--- config.mk ---
export PLATFORM = ihp-sg13g2
export DESIGN_NAME = data_rx_unstuff
export DESIGN_NICKNAME = d
export VERILOG_FILES = /design/src/rtl/data_rx_unstuff.sv
export SDC_FILE = /design/constraint.sdc
export NUM_CORES = 1
export LEC_CHECK = 0
export ABC_AREA = 1
export BUFFER_PORTS_ARGS = -buffer_cell sg13g2_buf_2
export CORE_MARGIN = 20
export CORE_UTILIZATION = 40
export DETAILED_ROUTE_END_ITERATION = 10
export SLEW_MARGIN = 40
export SYNTH_ARGS = -nofsm -noshare
export SYNTH_HDL_FRONTEND = slang
export SYNTH_SLANG_ARGS = --single-unit
--- constraint.sdc ---
create_clock -name clock -period 1.1 [get_ports clock]
set_input_delay 0.11 -clock clock [delete_from_list [all_inputs] [get_ports clock]]
set_output_delay 0.11 -clock clock [all_outputs]
set_load 0.02 [all_outputs]
--- src/rtl/data_rx_unstuff.sv ---
// data_rx_unstuff: receive path for one DATA0 packet. NRZI-decodes the line,
// removes stuff bits, collects 80 kept bits (64 payload + 16 CRC) and checks
// the length and the CRC16 residual at end of packet.
//
// Ports:
//   clock        system clock, one line bit per cycle
//   reset_n      asynchronous active-low reset
//   in_bit       raw NRZI line level (J=1, K=0)
//   dpdm_sending high while in_bit carries a payload/CRC bit
//   load_data    one-cycle end-of-packet strobe
//   data_out     received payload, byte 0 in [7:0]; held until the next packet
//   data_valid   one-cycle pulse when a packet has been checked
//   crc_ok       with data_valid: length 80 and CRC residual correct
//   crc_err      with data_valid: length or CRC wrong
//   unstuff_err  with data_valid: a stuff position carried a 1
//
// Build option: define RX_STUFF_ERR_EN to flag a 1 in a stuff-bit position.
// Without it, stuff bits are dropped regardless of value and unstuff_err is 0.

module data_rx_unstuff (
  input  logic        clock,
  input  logic        reset_n,
  input  logic        in_bit,
  input  logic        dpdm_sending,
  input  logic        load_data,
  output logic [63:0] data_out,
  output logic        data_valid,
  output logic        crc_ok,
  output logic        crc_err,
  output logic        unstuff_err
);

  typedef enum logic [1:0] {IDLE, RECV, DONE} state_t;

  state_t      state, state_next;

  logic        prev_level;
  logic [79:0] shreg, shreg_next;
  logic [15:0] crc, crc_next;
  logic [6:0]  bit_cnt, bit_cnt_next;
  logic [2:0]  ones_cnt, ones_cnt_next;
  logic        stuff_err, stuff_err_next;

  logic        dec_bit;
  logic        start;
  logic        take;
  logic        crc_fb;
  logic        pkt_good;
  logic [15:0] crc_base;
  logic [6:0]  bit_cnt_base;
  logic [2:0]  ones_base;
  logic        stuff_err_base;

  assign dec_bit = (in_bit == prev_level);
  assign start   = (state == IDLE) && dpdm_sending;
  // The bit seen on the IDLE->RECV cycle is the first payload bit; it is
  // processed against freshly cleared counters. load_data wins in RECV.
  assign take    = start || ((state == RECV) && dpdm_sending && !load_data);

  // ---------------- FSM: state register ----------------
  always_ff @(posedge clock or negedge reset_n) begin
    if (!reset_n) state <= IDLE;
    else          state <= state_next;
  end

  // ---------------- FSM: next state ----------------
  always_comb begin
    state_next = state;
    case (state)
      IDLE:    if (dpdm_sending) state_next = RECV;
      RECV:    if (load_data)    state_next = DONE;
      DONE:    state_next = IDLE;
      default: state_next = IDLE;
    endcase
  end

  // ---------------- FSM: outputs ----------------
  assign pkt_good = (bit_cnt == 7'd80) && (crc == 16'h800D) && !stuff_err;

  always_comb begin
    data_valid  = 1'b0;
    crc_ok      = 1'b0;
    crc_err     = 1'b0;
    unstuff_err = 1'b0;
    if (state == DONE) begin
      data_valid = 1'b1;
      crc_ok     = pkt_good;
      crc_err    = !pkt_good;
`ifdef RX_STUFF_ERR_EN
      unstuff_err = stuff_err;
`else
      unstuff_err = 1'b0;
`endif
    end
  end

  // ---------------- datapath: next values ----------------
  always_comb begin
    crc_base       = start ? 16'hFFFF : crc;
    bit_cnt_base   = start ? '0 : bit_cnt;
    ones_base      = start ? '0 : ones_cnt;
    stuff_err_base = start ? 1'b0 : stuff_err;

    shreg_next     = shreg;
    crc_next       = crc;
    bit_cnt_next   = bit_cnt;
    ones_cnt_next  = ones_cnt;
    stuff_err_next = stuff_err;
    crc_fb         = crc_base[15] ^ dec_bit;

    if (take) begin
      crc_next       = crc_base;
      bit_cnt_next   = bit_cnt_base;
      stuff_err_next = stuff_err_base;
      if (ones_base == 3'd6) begin
        // Stuff bit: dropped, only resets the run of ones.
        ones_cnt_next = '0;
`ifdef RX_STUFF_ERR_EN
        stuff_err_next = stuff_err_base | dec_bit;
`endif
      end else begin
        shreg_next    = {dec_bit, shreg[79:1]};
        // Left-shifting register fed in wire order; residual 0x800D.
        crc_next      = {crc_base[14:0], 1'b0} ^ (crc_fb ? 16'h8005 : 16'h0000);
        bit_cnt_next  = (bit_cnt_base == 7'd81) ? 7'd81 : bit_cnt_base + 7'd1;
        ones_cnt_next = dec_bit ? ones_base + 3'd1 : '0;
      end
    end
  end

  // ---------------- datapath: registers ----------------
  always_ff @(posedge clock or negedge reset_n) begin
    if (!reset_n) begin
      prev_level <= 1'b1;
      shreg      <= '0;
      crc        <= 16'hFFFF;
      bit_cnt    <= '0;
      ones_cnt   <= '0;
      stuff_err  <= 1'b0;
      data_out   <= '0;
    end else begin
      if (state != DONE) prev_level <= in_bit;
      shreg     <= shreg_next;
      crc       <= crc_next;
      bit_cnt   <= bit_cnt_next;
      ones_cnt  <= ones_cnt_next;
      stuff_err <= stuff_err_next;
      // Loaded on entry to DONE so it is valid alongside data_valid.
      if ((state == RECV) && load_data) data_out <= shreg[63:0];
    end
  end

endmodule

-- Word-level counts from Yosys, hierarchy flattened
Cells that the tools add are included.
- output and inout port bits: 68
- register bits after elaboration: 173
- input bits: 5
- bitwise gates (word level): 3
- muxes and demuxes: 15
- add/subtract/negate cells: 2
- eq/ne operators: 10
- reductions and logical operators: 11
- operator list (kind ; number):
    2-to-1 mux 16 bit ; 3
    2-to-1 mux 7 bit ; 3
    == test 16 bit, second input constant ; 1
    bitwise XOR 16 bit ; 1
    == test 7 bit, second input constant ; 2
    2-to-1 mux 3 bit ; 3
    adder 7 x 1 -> 7 bit, second input constant ; 1
    != test 2 bit, second input constant ; 3
    logical AND 1 bit ; 5
    2-to-1 mux 2 bit ; 2
    one-hot mux 2 bit (2 select lines) ; 1
    AND reduction 2 bit ; 2
    adder 3 x 1 -> 3 bit, second input constant ; 1
    == test 3 bit, second input constant ; 1
    2-to-1 mux 1 bit ; 3
    == test 2 x 1 -> 1 bit, second input constant ; 1
    == test 2 bit, second input constant ; 1
    zero test 1 bit ; 2
    zero test 2 bit ; 1
    == test 1 bit ; 1
    logical OR 1 bit ; 1
    NOT 1 bit ; 1
    bitwise XOR 1 bit ; 1

-- Depth between registers and ports, before layout
Gate-level depths: netlist of the first run.
- depth in word-level cells: 7
- mapped depth: 11
- depth with buffers taken out: 8

-- Least setup slack after synthesis of the first run
No wires, ideal clock.
- path type: flip-flop to flip-flop
- start: register ones_cnt[0]
- end: register shreg[62]
- buffers on the path: 4
- stages on the path, launching flop included: 12
- data arrival time: 0.922 ns
- slack: 0.052 ns
- clock period less this slack: 1.048 ns
- cell sequence: dfrbpq_1 inv_2 nand3_1 inv_2 nor2_1 buf_4 nor2_2 buf_8 buf_16 buf_16 nand2_2 o21ai_1
- longest elaborated chain between the ends: 4
- ends and longest elaborated chain (element ; RTL line ; RTL):
    start: declaration ; 41 ; logic [2:0] ones_cnt, ones_cnt_next;
    start signal: assignment ; 146 ; ones_cnt <= ones_cnt_next;
    2-to-1 mux 3 bit ; 101 ; ones_base = start ? '0 : ones_cnt;
    == test 3 bit ; 115 ; if (ones_base == 3'd6) begin
    NOT 1 bit (no line) ; - ;
    AND reduction 2 bit (no line) ; - ;
    end signal: assignment ; 143 ; shreg <= shreg_next;
    end: declaration ; 38 ; logic [79:0] shreg, shreg_next;
Every way passes these cells.
A chain may end at the register's enable or synchronous reset.

-- Worst setup path after layout of the first run
- start: register crc[6]
- end: output port crc_err
- longest elaborated chain between the ends: 4
- ends and longest elaborated chain (element ; RTL line ; RTL):
    start: declaration ; 39 ; logic [15:0] crc, crc_next;
    start signal: assignment ; 144 ; crc <= crc_next;
    == test 16 bit ; 78 ; assign pkt_good = (bit_cnt == 7'd80) && (crc == 16'h800D) && !stuff_err;
    logical AND 1 bit ; 78 ;
    zero test 1 bit ; 88 ; crc_err = !pkt_good;
    2-to-1 mux 1 bit ; 85 ; if (state == DONE) begin
    end: declaration ; 29 ; output logic crc_err,
Every way passes these cells.

==> results of run 1 <==
[power groups by stage]
stage                     Combinational, mW  Clock [mW]  Sequential [mW]
after floorplan                        1.66           0             10.7
after global placement                 2.72           0             10.6
after detailed placement               2.76           0             10.6
after global routing                   4.73        6.76             10.6
after CTS                              2.84        6.47             10.5
final                                  4.38        6.38             10.5
[worst max-delay path, stage by stage, from the launching register on]
cell and delay (ps):
sg13g2_dfrbpq_2 200, sg13g2_nand4_1 130, sg13g2_nor3_1 130, sg13g2_nand3_1 170
sg13g2_and2_1 140, sg13g2_buf_8 80
[sequential cells by signal (all words and copies together) (netlist names)]
| signal | flops |
|---|---|
| prev_level | 1 |
| crc | 16 |
| state | 2 |
| ones_cnt | 3 |
| data_out | 64 |
| bit_cnt | 7 |
| shreg | 80 |
[stage by stage]
step                      TNS (ps)  setup WS [ps]  std cells  total power, mW
final                        -2550           -239        976             21.3
after global routing        -15830           -376        976             22.1
after CTS                     -450           -232        944             19.8
after detailed placement         0           19.0        876             13.3
after global placement           0           7.33        876             13.3
after floorplan                  0           51.9        718             12.3
[final cells by class]
| class | count | area [sq um] |
|---|---|---|
| clock inverters | 13 | 70.8 |
| clock buffers | 49 | 1500 |
| flip-flops and latches | 173 | 8490 |
| multi-input cells | 413 | 3780 |
| tie cells | 1 | 7.26 |
| inverters | 94 | 544 |
| repair buffers | 233 | 3950 |
| fillers | 1624 | 13900 |
[layer usage]
metal	vias to the layer above	part of all wire, %	track usage (%)
Metal1	2959	-	-
Metal2	2349	54	14.0
Metal3	47	44	10.0
Metal4	0	1.2	0
Metal5	-	0	0
[cell families (layout without fill, tap and decap cells)]
group           Yosys count  count (layout)  synth area share (%)
mux                       1               1                 0.137
xor+xnor                  4               4                 0.438
buf+inv                 131             389                  8.86
flops                   173             173                  64.0
simple gates            237             237                  14.7
other cells               1               1                0.0548
compound gates          171             171                  11.8
[placed cells by master (no fill, tap or decap)]
cell | netlist | routed
sg13g2_dfrbpq_1 | 173 | 164
sg13g2_o21ai_1 | 147 | 147
sg13g2_nand2_1 | 140 | 119
sg13g2_inv_1 | 90 | 99
sg13g2_buf_2 | 2 | 96
sg13g2_buf_8 | 10 | 63
sg13g2_nand2_2 | 40 | 61
sg13g2_buf_16 | 5 | 55
sg13g2_buf_1 | 16 | 54
sg13g2_nand3_1 | 16 | 16
sg13g2_nor2_2 | 3 | 14
sg13g2_a21oi_2 | 0 | 12
sg13g2_nor2_1 | 22 | 11
sg13g2_buf_4 | 4 | 11
sg13g2_dfrbpq_2 | 0 | 9
sg13g2_a21oi_1 | 18 | 6
sg13g2_inv_2 | 4 | 5
sg13g2_a22oi_1 | 5 | 5
sg13g2_nand4_1 | 4 | 4
sg13g2_nor3_1 | 4 | 3
sg13g2_nor2b_1 | 3 | 3
sg13g2_nand3b_1 | 3 | 3
sg13g2_dlygate4sd3_1 | 0 | 3
sg13g2_inv_4 | 0 | 2
sg13g2_xnor2_1 | 2 | 2
sg13g2_xor2_1 | 2 | 2
sg13g2_and2_1 | 1 | 1
sg13g2_mux2_1 | 1 | 1
sg13g2_nand2b_1 | 1 | 1
sg13g2_inv_8 | 0 | 1
sg13g2_nor3_2 | 0 | 1
sg13g2_a21o_1 | 1 | 1
sg13g2_tielo | 1 | 1
[timing repair]
item,CTS,global route
hold endpoints to repair,2,1
hold buffers,2,1
setup endpoints to repair,20,128
pin swaps,6,41
setup buffers,4,34
resized for setup,13,186
[how the worst max path moves through the flow]
stage	end	cells after the start	from	slack, ps
final	crc_err	5	crc[6]	-240
after CTS	crc_err	5	crc[9]	-230
after floorplan	shreg[62]	11	ones_cnt[0]	50
after global placement	ones_cnt[0]	9	state[0]	7
after detailed placement	ones_cnt[0]	9	state[0]	20
after global routing	crc_ok	5	crc[6]	-380
==> impl_summary.txt, run 1 <==
----------------------------------------------------
[Synthesis]
  Most frequent cells after synthesis ... 173 x sg13g2_dfrbpq_1, 147 x sg13g2_o21ai_1, 140 x sg13g2_nand2_1, 90 x sg13g2_inv_1, 40 x sg13g2_nand2_2
  Number of storage elements in the synthesis netlist ... 173
  Number of warnings issued by yosys ... 1
  Most numerous cell in the Yosys netlist ... sg13g2_dfrbpq_1
  Synthesized area per cell ... 18.5 sq um
  Area leader, netlist ... sg13g2_dfrbpq_1
  Post-Syn Nets ... 723
  Netlist cell types ... 27
  Fraction of post-synthesis cell area in the top cell type by area ... 64.0%
  Gate count after technology mapping ... 718
  Synth top area cells ... sg13g2_dfrbpq_1 64%, sg13g2_o21ai_1 10%, sg13g2_nand2_1 7.7%
  Most instantiated flip-flop cell in the synthesis netlist ... sg13g2_dfrbpq_1
  Post-synthesis instance area ... 13200 sq um
  Post-synthesis sequential area ratio ... 64.0%

[Timing]
  Setup repair after global routing missed its margin ... true
  Fmax ... 747 MHz
  Setup clock skew after layout ... 31.9 ps
  Transition time of the tightest slew-check pin ... 236 ps
  Setup slack after layout ... -239 ps
  Pins over their fanout limit ... 1
  Minimum hold slack ... 70.2 ps
  Portion of the clock cycle consumed by the worst path in the final layout ... 122%
  Max transition margin ... 90.6%
  Final max-slew violation count ... 0
  Setup-failing EPs final ... 70
  Hold Vio Cnt, Final ... 0
  Fin crit period ... 1340 ps

[Detailed routing]
  Remaining antenna violation count after routing ... 0
  Number of DRC markers after the initial detailed-route iteration ... 207
  # DRC ... 0
  Detailed-router iteration count before antenna repair ... 5
  Metal4 wire length ... 263 microns
  Final wirelength ... 22700 microns
  Drt via density ... 5.49
  Average wire per standard cell ... 23.2 microns
  Detailed-routed wire length on Metal3 ... 10100 microns
  Routed length on Metal2 ... 12300 microns
  Via count ... 5355

[Cells and area]
  Layout overhead on the synthesized area ... 38.5%
  Share of layout cells above drive strength 1 ... 33.8%
  Number of diodes ... 0
  Post-route cell area ... 18300 sq um
  Final net count ... 970
  Share of the core filled with cells ... 56.9%

[Worst setup path]
  Reg-to-reg critical path endpoint ... shreg[67]
  Signal arrival time at the worst endpoint ... 1230 ps
  Reg2reg path depth ... 11
  R2R setup slack ... -100 ps
  Critical path class ... flop to output pin
  CP endpoint kind ... output pin
  Type of element launching the critical path ... flop
  Required arrival time at the worst endpoint ... 990 ps
  Critical R2R Launch ... state[0]
  Peak fanout along the critical path ... 3

[Pwr]
  Proportion of power drawn by combinational gates ... 20.6%
  Sequential power share ... 49.5%
  Part of the power in the clock network ... 29.9%
  Cell area power density ... 1160 nW/um^2
  NetSw ... 4.41 mW
  Internal Dissipation ... 16.9 mW
  Switching portion of total power ... 20.7%
  Max VDD drop ... 12.8 mV
  Leakage power total ... 1050 nW

[Placed design]
  Post-DP HPWL ... 15400 microns
  I/O Buffers ... 71
  Gpl congestion ... 0.492
  Cell Area, Placed ... 14700 sq um

[Clock tree]
  Number of H-tree levels ... 5
  Number of clock sinks seen by CTS ... 173
  Clock transition at the register clock pins on the worst setup and hold paths after CTS ... 30 ps
  CTS buffer count ... 49
  Max clock buf depth ... 3
  TritonCTS clock tree ... done
  Buffer cell driving the clock tree root ... sg13g2_buf_8
  Clk Latency, worst-skew pair ... 380 ps

[Die]
  Vertical extent of the die ... 222 microns
  Well tap count ... 0
  Initial standard-cell utilization of the core ... 41.1%
  Row Count ... 47
  Top-Level Pins ... 73
  Width of the die ... 222 microns
  Die outline area ... 49300 sq um
  Area of the core ... 32200 sq um

[GRT]
  Total global routing overflow ... 0
  Wire length of the first global-routing pass ... 34100 microns
  Global-route total usage across every layer ... 5.91%
  Number of global-route vias before repair ... 5541
  Pin count of the biggest net entering global routing ... 17
  Number of antenna violations at the first check in global routing ... 0

[Run status]
  Violations in the final reports ... fanout limit, setup timing
  Run status ... complete, but fails checks

[Worst hold path]
  Class of the worst hold path ... input port to async pin

[Job]
  Max capacitance violation total ... 0

----------------------------------------------------
No activity file was read; power rests on OpenSTA's default activity.
==> inputs of run 2 (changes only) <==
SKIP_CTS_REPAIR_TIMING = 1   (was unset)
==> run 2 against run 1 <==
The run still ends with fanout limit, setup timing unresolved. Power decreased by 0.72%. Via count decreased by 0.26%. Clock-buffer cell count is the same. Setup slack lost 11 ps. Combinational power decreased by 4%. Flip-flop and latch count is the same. Clock skew about the same. Cell area is 1.6% lower. Maximum frequency decreased by 0.82%. Global-route usage about the same. Utilization fell by 0.90 points.
==> impl_summary.txt, run 2 (same netlist as run 1, synthesis figures left out) <==
----------------------------------------------------
[Detailed routing]
  Average wire per standard cell ... 23.2 microns (about the same)
  Detailed-router iteration count before antenna repair ... 4 (was 5)
  Number of DRC markers after the initial detailed-route iteration ... 202 (was 207)
  Remaining antenna violation count after routing ... 0 (unchanged)
  Drt via density ... 5.51 (was 5.49)
  Final wirelength ... 22500 microns (was 22700 microns)
  # DRC ... 0 (unchanged)
  Via count ... 5341 (was 5355)

[Worst setup path]
  R2R setup slack ... -100 ps (about the same)
  Peak fanout along the critical path ... 3 (unchanged)
  CP endpoint kind ... output pin (unchanged)
  Reg-to-reg critical path endpoint ... shreg[2] (was shreg[67])
  Critical R2R Launch ... ones_cnt[0] (was state[0])
  Required arrival time at the worst endpoint ... 990 ps (about the same)
  Critical path class ... flop to output pin (unchanged)
  Type of element launching the critical path ... flop (unchanged)
  Signal arrival time at the worst endpoint ... 1240 ps (was 1230 ps)
  Reg2reg path depth ... 11 (unchanged)

[Clock tree]
  Clock transition at the register clock pins on the worst setup and hold paths after CTS ... 30 ps (about the same)
  Number of H-tree levels ... 5 (unchanged)
  Max clock buf depth ... 3 (unchanged)
  CTS buffer count ... 49 (unchanged)
  Number of clock sinks seen by CTS ... 173 (unchanged)
  Clk Latency, worst-skew pair ... 380 ps (about the same)
  TritonCTS clock tree ... done (unchanged)
  Buffer cell driving the clock tree root ... sg13g2_buf_8 (unchanged)

[Die]
  Row Count ... 47 (unchanged)
  Die outline area ... 49300 sq um (unchanged)
  Width of the die ... 222 microns (unchanged)
  Well tap count ... 0 (unchanged)
  Initial standard-cell utilization of the core ... 41.1% (unchanged)
  Top-Level Pins ... 73 (unchanged)
  Vertical extent of the die ... 222 microns (unchanged)
  Area of the core ... 32200 sq um (unchanged)

[Cells and area]
  Post-layout instance count excluding filler cells ... 970 (was 976)
  Number of diodes ... 0 (unchanged)
  Final net count ... 964 (was 970)
  Largest registers ... shreg: 80 flops, data_out: 64 flops, crc: 16 flops (unchanged)
  Filler cell count ... 1661 (was 1624)
  Area of combinational cells with multiple inputs ... 3780 sq um (unchanged)
  Largest register by flop count ... shreg (unchanged)
  Leading cell type in the layout, fill and taps excluded ... sg13g2_dfrbpq_1 (unchanged)
  Share of the core filled with cells ... 56.0% (was 56.9%)
  Leading cell types in the layout, fill and taps excluded ... 169 x sg13g2_dfrbpq_1, 147 x sg13g2_o21ai_1, 121 x sg13g2_nand2_1 (was 164 x sg13g2_dfrbpq_1, 147 x sg13g2_o21ai_1, 119 x sg13g2_nand2_1)
  Flip-flop count of the largest register after layout ... 80 (unchanged)
  Share of layout cells above drive strength 1 ... 33.3% (was 33.8%)
  Flip-flop and latch area ... 8480 sq um (was 8490 sq um)
  Layout overhead on the synthesized area ... 36.3% (was 38.5%)

[Placed design]
  I/O Buffers ... 71 (unchanged)
  Gpl congestion ... 0.492 (unchanged)
  Cell total after placement ... 876 (unchanged)
  Post-DP HPWL ... 15400 microns (unchanged)
  Worst setup timing slack at the placement stage ... 19.0 ps (unchanged)

[Timing]
  Setup slack after layout ... -250 ps (was -239 ps)
  Setup repair after global routing missed its margin ... true (unchanged)
  Setup-failing EPs final ... 43 (was 70)
  Pins over their fanout limit ... 1 (unchanged)
  Portion of the clock cycle consumed by the worst path in the final layout ... 123% (was 122%)
  Fin crit period ... 1350 ps (was 1340 ps)
  Final max-slew violation count ... 0 (unchanged)
  Setup clock skew after layout ... 32.1 ps (was 31.9 ps)
  Total Negative Setup Slacks ... -1600 ps (was -2550 ps)
  Max transition margin ... 88.8% (was 90.6%)
  Transition time of the tightest slew-check pin ... 281 ps (was 236 ps)
  Fmax ... 741 MHz (was 747 MHz)
  Hold Vio Cnt, Final ... 0 (unchanged)

[GRT]
  Wire length of the first global-routing pass ... 33900 microns (was 34100 microns)
  Total global routing overflow ... 0 (unchanged)
  Number of antenna violations at the first check in global routing ... 0 (unchanged)
  Number of global-route vias before repair ... 5515 (was 5541)
  Global-route total usage across every layer ... 5.87% (was 5.91%)
  Pin count of the biggest net entering global routing ... 17 (unchanged)

[Run status]
  Run status ... complete, but fails checks (unchanged)
  Violations in the final reports ... fanout limit, setup timing (unchanged)

[Pwr]
  Cell area power density ... 1170 nW/um^2 (was 1160 nW/um^2)
  Leakage power total ... 1050 nW (about the same)
  Max VDD drop ... 13.9 mV (was 12.8 mV)

[Job]
  Max capacitance violation total ... 0 (unchanged)

[Worst hold path]
  Class of the worst hold path ... input port to async pin (unchanged)

----------------------------------------------------
run 2: worst max path at each step:
stage / from / cells after the start / slack [ps] / end
CTS: bit_cnt[0] / 6 / -240 / crc_err
finish: crc[10] / 5 / -250 / crc_ok
global route: bit_cnt[0] / 6 / -400 / crc_ok
global placement: state[0] / 9 / 7 / ones_cnt[0]
detailed placement: state[0] / 9 / 20 / ones_cnt[0]
floorplan: ones_cnt[0] / 11 / 50 / shreg[62]
run 2: where the power goes:
part | internal, mW | switching [mW] | total [mW]
registers | 10.1 | 0.431 | 10.5
clock network | 4.35 | 2.03 | 6.38
logic | 2.30 | 1.93 | 4.22
total | 16.8 | 4.39 | 21.1
run 2: worst max-delay path, cell delays in order (launching register included):
cell,delay (ps)
sg13g2_dfrbpq_1,210
sg13g2_nand4_1,170
sg13g2_nor3_2,120
sg13g2_nand3_1,160
sg13g2_nor2_1,100
sg13g2_buf_2,120
run 2: area by class of cell:
class	instances	area share, %
inverter	94	2.99
sequential	173	47.0
tie	1	0.0402
clock buffer	49	8.33
timing repair buffer	227	20.3
multi-input combinational	413	20.9
clock inverter	13	0.392
run 2: metal layers:
metal / vias to the layer above / global-route usage, % / wire, microns
Metal1: 2952 / - / -
Metal2: 2327 / 13.9 / 12000
Metal3: 62 / 10.0 / 10100
Metal4: 0 / 0 / 402
Metal5: - / 0 / 0
run 2: stage by stage:
stage	hold slack, ps	total power [mW]	cell area (sq um)
floorplan	182	12.3	13200
global placement	270	13.3	14700
detailed placement	278	13.3	14700
CTS	-118	19.8	16200
global route	53.6	22.0	18100
finish	52.1	21.1	18100
==> inputs of run 3 (changes only) <==
CTS_BUF_LIST = sg13g2_buf_16   (was unset)
MAX_ROUTING_LAYER = Metal4   (was unset)
==> run 3 against run 2 <==
Maximum frequency is 7.9% higher. Clock skew is 26 ps lower. Final cell count is 1.4% lower. Sequential power hardly changed. The flow still finishes with violations (fanout limit, setup timing). Register-to-register slack better by 100 ps. First-iteration DRC count is 2.5% lower. Sequential share of layout area is 0.39 points higher. Utilization is 0.43 points lower. Setup slack better by 99 ps. Combinational power is 16% lower. Non-clock buffer count is 14 lower. Routed wire length is 3.2% lower.
==> impl_summary.txt, run 3 (same netlist as run 1, synthesis figures left out) <==
----------------------------------------------------
[Cells and area]
  Share of layout cells above drive strength 1 ... 29.3% (was 33.3%)
  Share of the core filled with cells ... 55.6% (was 56.0%)
  Number of diodes ... 0 (unchanged)
  Flip-flop count of the largest register after layout ... 80 (unchanged)
  Layout overhead on the synthesized area ... 35.2% (was 36.3%)
  Leading cell type in the layout, fill and taps excluded ... sg13g2_dfrbpq_1 (unchanged)
  Largest registers ... shreg: 80 flops, data_out: 64 flops, crc: 16 flops (unchanged)
  Final net count ... 950 (was 964)
  Leading cell types in the layout, fill and taps excluded ... 167 x sg13g2_dfrbpq_1, 147 x sg13g2_o21ai_1, 136 x sg13g2_nand2_1 (was 169 x sg13g2_dfrbpq_1, 147 x sg13g2_o21ai_1, 121 x sg13g2_nand2_1)
  Largest register by flop count ... shreg (unchanged)
  Post-route cell area ... 17900 sq um (was 18100 sq um)

[Timing]
  Pins over their fanout limit ... 1 (unchanged)
  Setup-failing EPs final ... 2 (was 43)
  Fmax ... 800 MHz (was 741 MHz)
  Fin crit period ... 1250 ps (was 1350 ps)
  Minimum hold slack ... 122 ps (was 52.1 ps)
  Setup repair after global routing missed its margin ... true (unchanged)
  Max transition margin ... 91.0% (was 88.8%)
  Setup clock skew after layout ... 6.47 ps (was 32.1 ps)
  Transition time of the tightest slew-check pin ... 226 ps (was 281 ps)
  Final max-slew violation count ... 0 (unchanged)
  Setup slack after layout ... -151 ps (was -250 ps)
  Hold Vio Cnt, Final ... 0 (unchanged)
  Portion of the clock cycle consumed by the worst path in the final layout ... 114% (was 123%)

[Worst setup path]
  Required arrival time at the worst endpoint ... 990 ps (about the same)
  Peak fanout along the critical path ... 2 (was 3)
  Critical path class ... flop to output pin (unchanged)
  Critical R2R Launch ... state[0] (was ones_cnt[0])
  Timing startpoint of the critical path ... crc[9] (was crc[10])
  Type of element launching the critical path ... flop (unchanged)
  Signal arrival time at the worst endpoint ... 1140 ps (was 1240 ps)
  CP endpoint kind ... output pin (unchanged)

[Detailed routing]
  Drt via density ... 5.45 (was 5.51)
  Number of DRC markers after the initial detailed-route iteration ... 197 (was 202)
  # DRC ... 0 (unchanged)
  Final wirelength ... 21800 microns (was 22500 microns)
  Metal4 wire length ... 215 microns (was 402 microns)
  Average wire per standard cell ... 22.8 microns (was 23.2 microns)
  Via count ... 5208 (was 5341)
  Detailed-router iteration count before antenna repair ... 4 (unchanged)
  Detailed-routed wire length on Metal3 ... 9850 microns (was 10100 microns)
  Routed length on Metal2 ... 11700 microns (was 12000 microns)
  Remaining antenna violation count after routing ... 0 (unchanged)

[Pwr]
  Cell area power density ... 1280 nW/um^2 (was 1170 nW/um^2)
  Tot Pwr ... 22.9 mW (was 21.1 mW)
  Internal Dissipation ... 18.4 mW (was 16.8 mW)
  Sequential power share ... 46.0% (was 49.8%)
  NetSw ... 4.56 mW (was 4.39 mW)
  Leakage power total ... 1060 nW (was 1050 nW)
  Part of the power in the clock network ... 38.6% (was 30.2%)
  Max VDD drop ... 13.6 mV (was 13.9 mV)
  Proportion of power drawn by combinational gates ... 15.5% (was 20.0%)
  Switching portion of total power ... 19.9% (was 20.8%)

[GRT]
  GR Layer Usage Metal2 ... 13.9% (about the same)
  Busiest layer in global routing ... Metal2 (unchanged)
  Number of antenna violations at the first check in global routing ... 0 (unchanged)
  Wire length of the first global-routing pass ... 34100 microns (was 33900 microns)
  Number of global-route vias before repair ... 5556 (was 5515)
  Global-route total usage across every layer ... 8.16% (was 5.87%)
  Total global routing overflow ... 0 (unchanged)
  GR Metal3 Demand/Resource ... 10.0% (about the same)
  Pin count of the biggest net entering global routing ... 17 (unchanged)
  Metal4 Track Usage GR ... 0% (unchanged)

[Placed design]
  Cell Area, Placed ... 14700 sq um (unchanged)
  Gpl congestion ... 0.612 (was 0.492)
  I/O Buffers ... 71 (unchanged)
  Post-DP HPWL ... 15400 microns (unchanged)

[Clock tree]
  Number of H-tree levels ... 5 (unchanged)
  Clock transition at the register clock pins on the worst setup and hold paths after CTS ... 20 ps (was 30 ps)
  Clk Latency, worst-skew pair ... 290 ps (was 380 ps)
  Number of clock sinks seen by CTS ... 173 (unchanged)
  Buffer cell driving the clock tree root ... sg13g2_buf_16 (was sg13g2_buf_8)
  TritonCTS clock tree ... done (unchanged)
  Max clock buf depth ... 3 (unchanged)
  CTS buffer count ... 49 (unchanged)

[Die]
  Die outline area ... 49300 sq um (unchanged)
  Row Count ... 47 (unchanged)
  Initial standard-cell utilization of the core ... 41.1% (unchanged)
  Vertical extent of the die ... 222 microns (unchanged)
  Area of the core ... 32200 sq um (unchanged)
  Width of the die ... 222 microns (unchanged)
  Top-Level Pins ... 73 (unchanged)
  Well tap count ... 0 (unchanged)

[Job]
  Max capacitance violation total ... 0 (unchanged)

[Run status]
  Run status ... complete, but fails checks (unchanged)
  Violations in the final reports ... fanout limit, setup timing (unchanged)

[Worst hold path]
  Class of the worst hold path ... input port to flop (was input port to async pin)
  Hold Path Origin ... load_data

----------------------------------------------------
[run 3: per-layer routing]
metal	part of all wire, %	vias to the layer above
Metal5	0	-
Metal4	0.99	0
Metal3	45	41
Metal2	54	2260
Metal1	-	2907
[run 3: cell type report]
cell class	count	area (sq um)
fill	1664	14300
sequential	173	8490
multi-input combinational	413	3660
timing repair buffer	213	2940
clock buffer	49	2220
inverter	94	530
clock inverter	13	70.8
tie	1	7.26
[run 3: worst paths after layout]
check                           slack (ps)           end  cells after the start
worst min register to register         280  data_out[19]                      2
worst max register to register           0     shreg[39]                      9
min in group asynchronous              140     shreg[51]                      1
worst max-delay path                  -150        crc_ok                      5
max in group asynchronous              520     shreg[61]                      3
worst min-delay path                   120      state[0]                      4
[run 3: metrics by stage]
step	cells	TNS, ps	setup slack [ps]
after floorplan	718	0	51.9
after detailed placement	876	0	19.0
after global routing	956	-2470	-253
final	956	-285	-151
after CTS	938	-482	-150
after global placement	876	0	7.33
[run 3: power groups by stage]
| stage | Clock (mW) | Combinational, mW | Sequential, mW |
|---|---|---|---|
| 6_report | 8.85 | 3.55 | 10.5 |
| 5_1_grt | 9.24 | 3.89 | 10.6 |
| 4_1_cts | 8.97 | 2.79 | 10.5 |
| 3_5_place_dp | 0 | 2.76 | 10.6 |
| 3_3_place_gp | 0 | 2.72 | 10.6 |
| 2_1_floorplan | 0 | 1.66 | 10.7 |
[run 3: worst max-delay path, cell delays in order, from the launching register on]
cell             delay [ps]
sg13g2_dfrbpq_2         180
sg13g2_nand4_1          150
sg13g2_nor3_1           140
sg13g2_nand3_1          170
sg13g2_nor2_1           100
sg13g2_buf_2            120
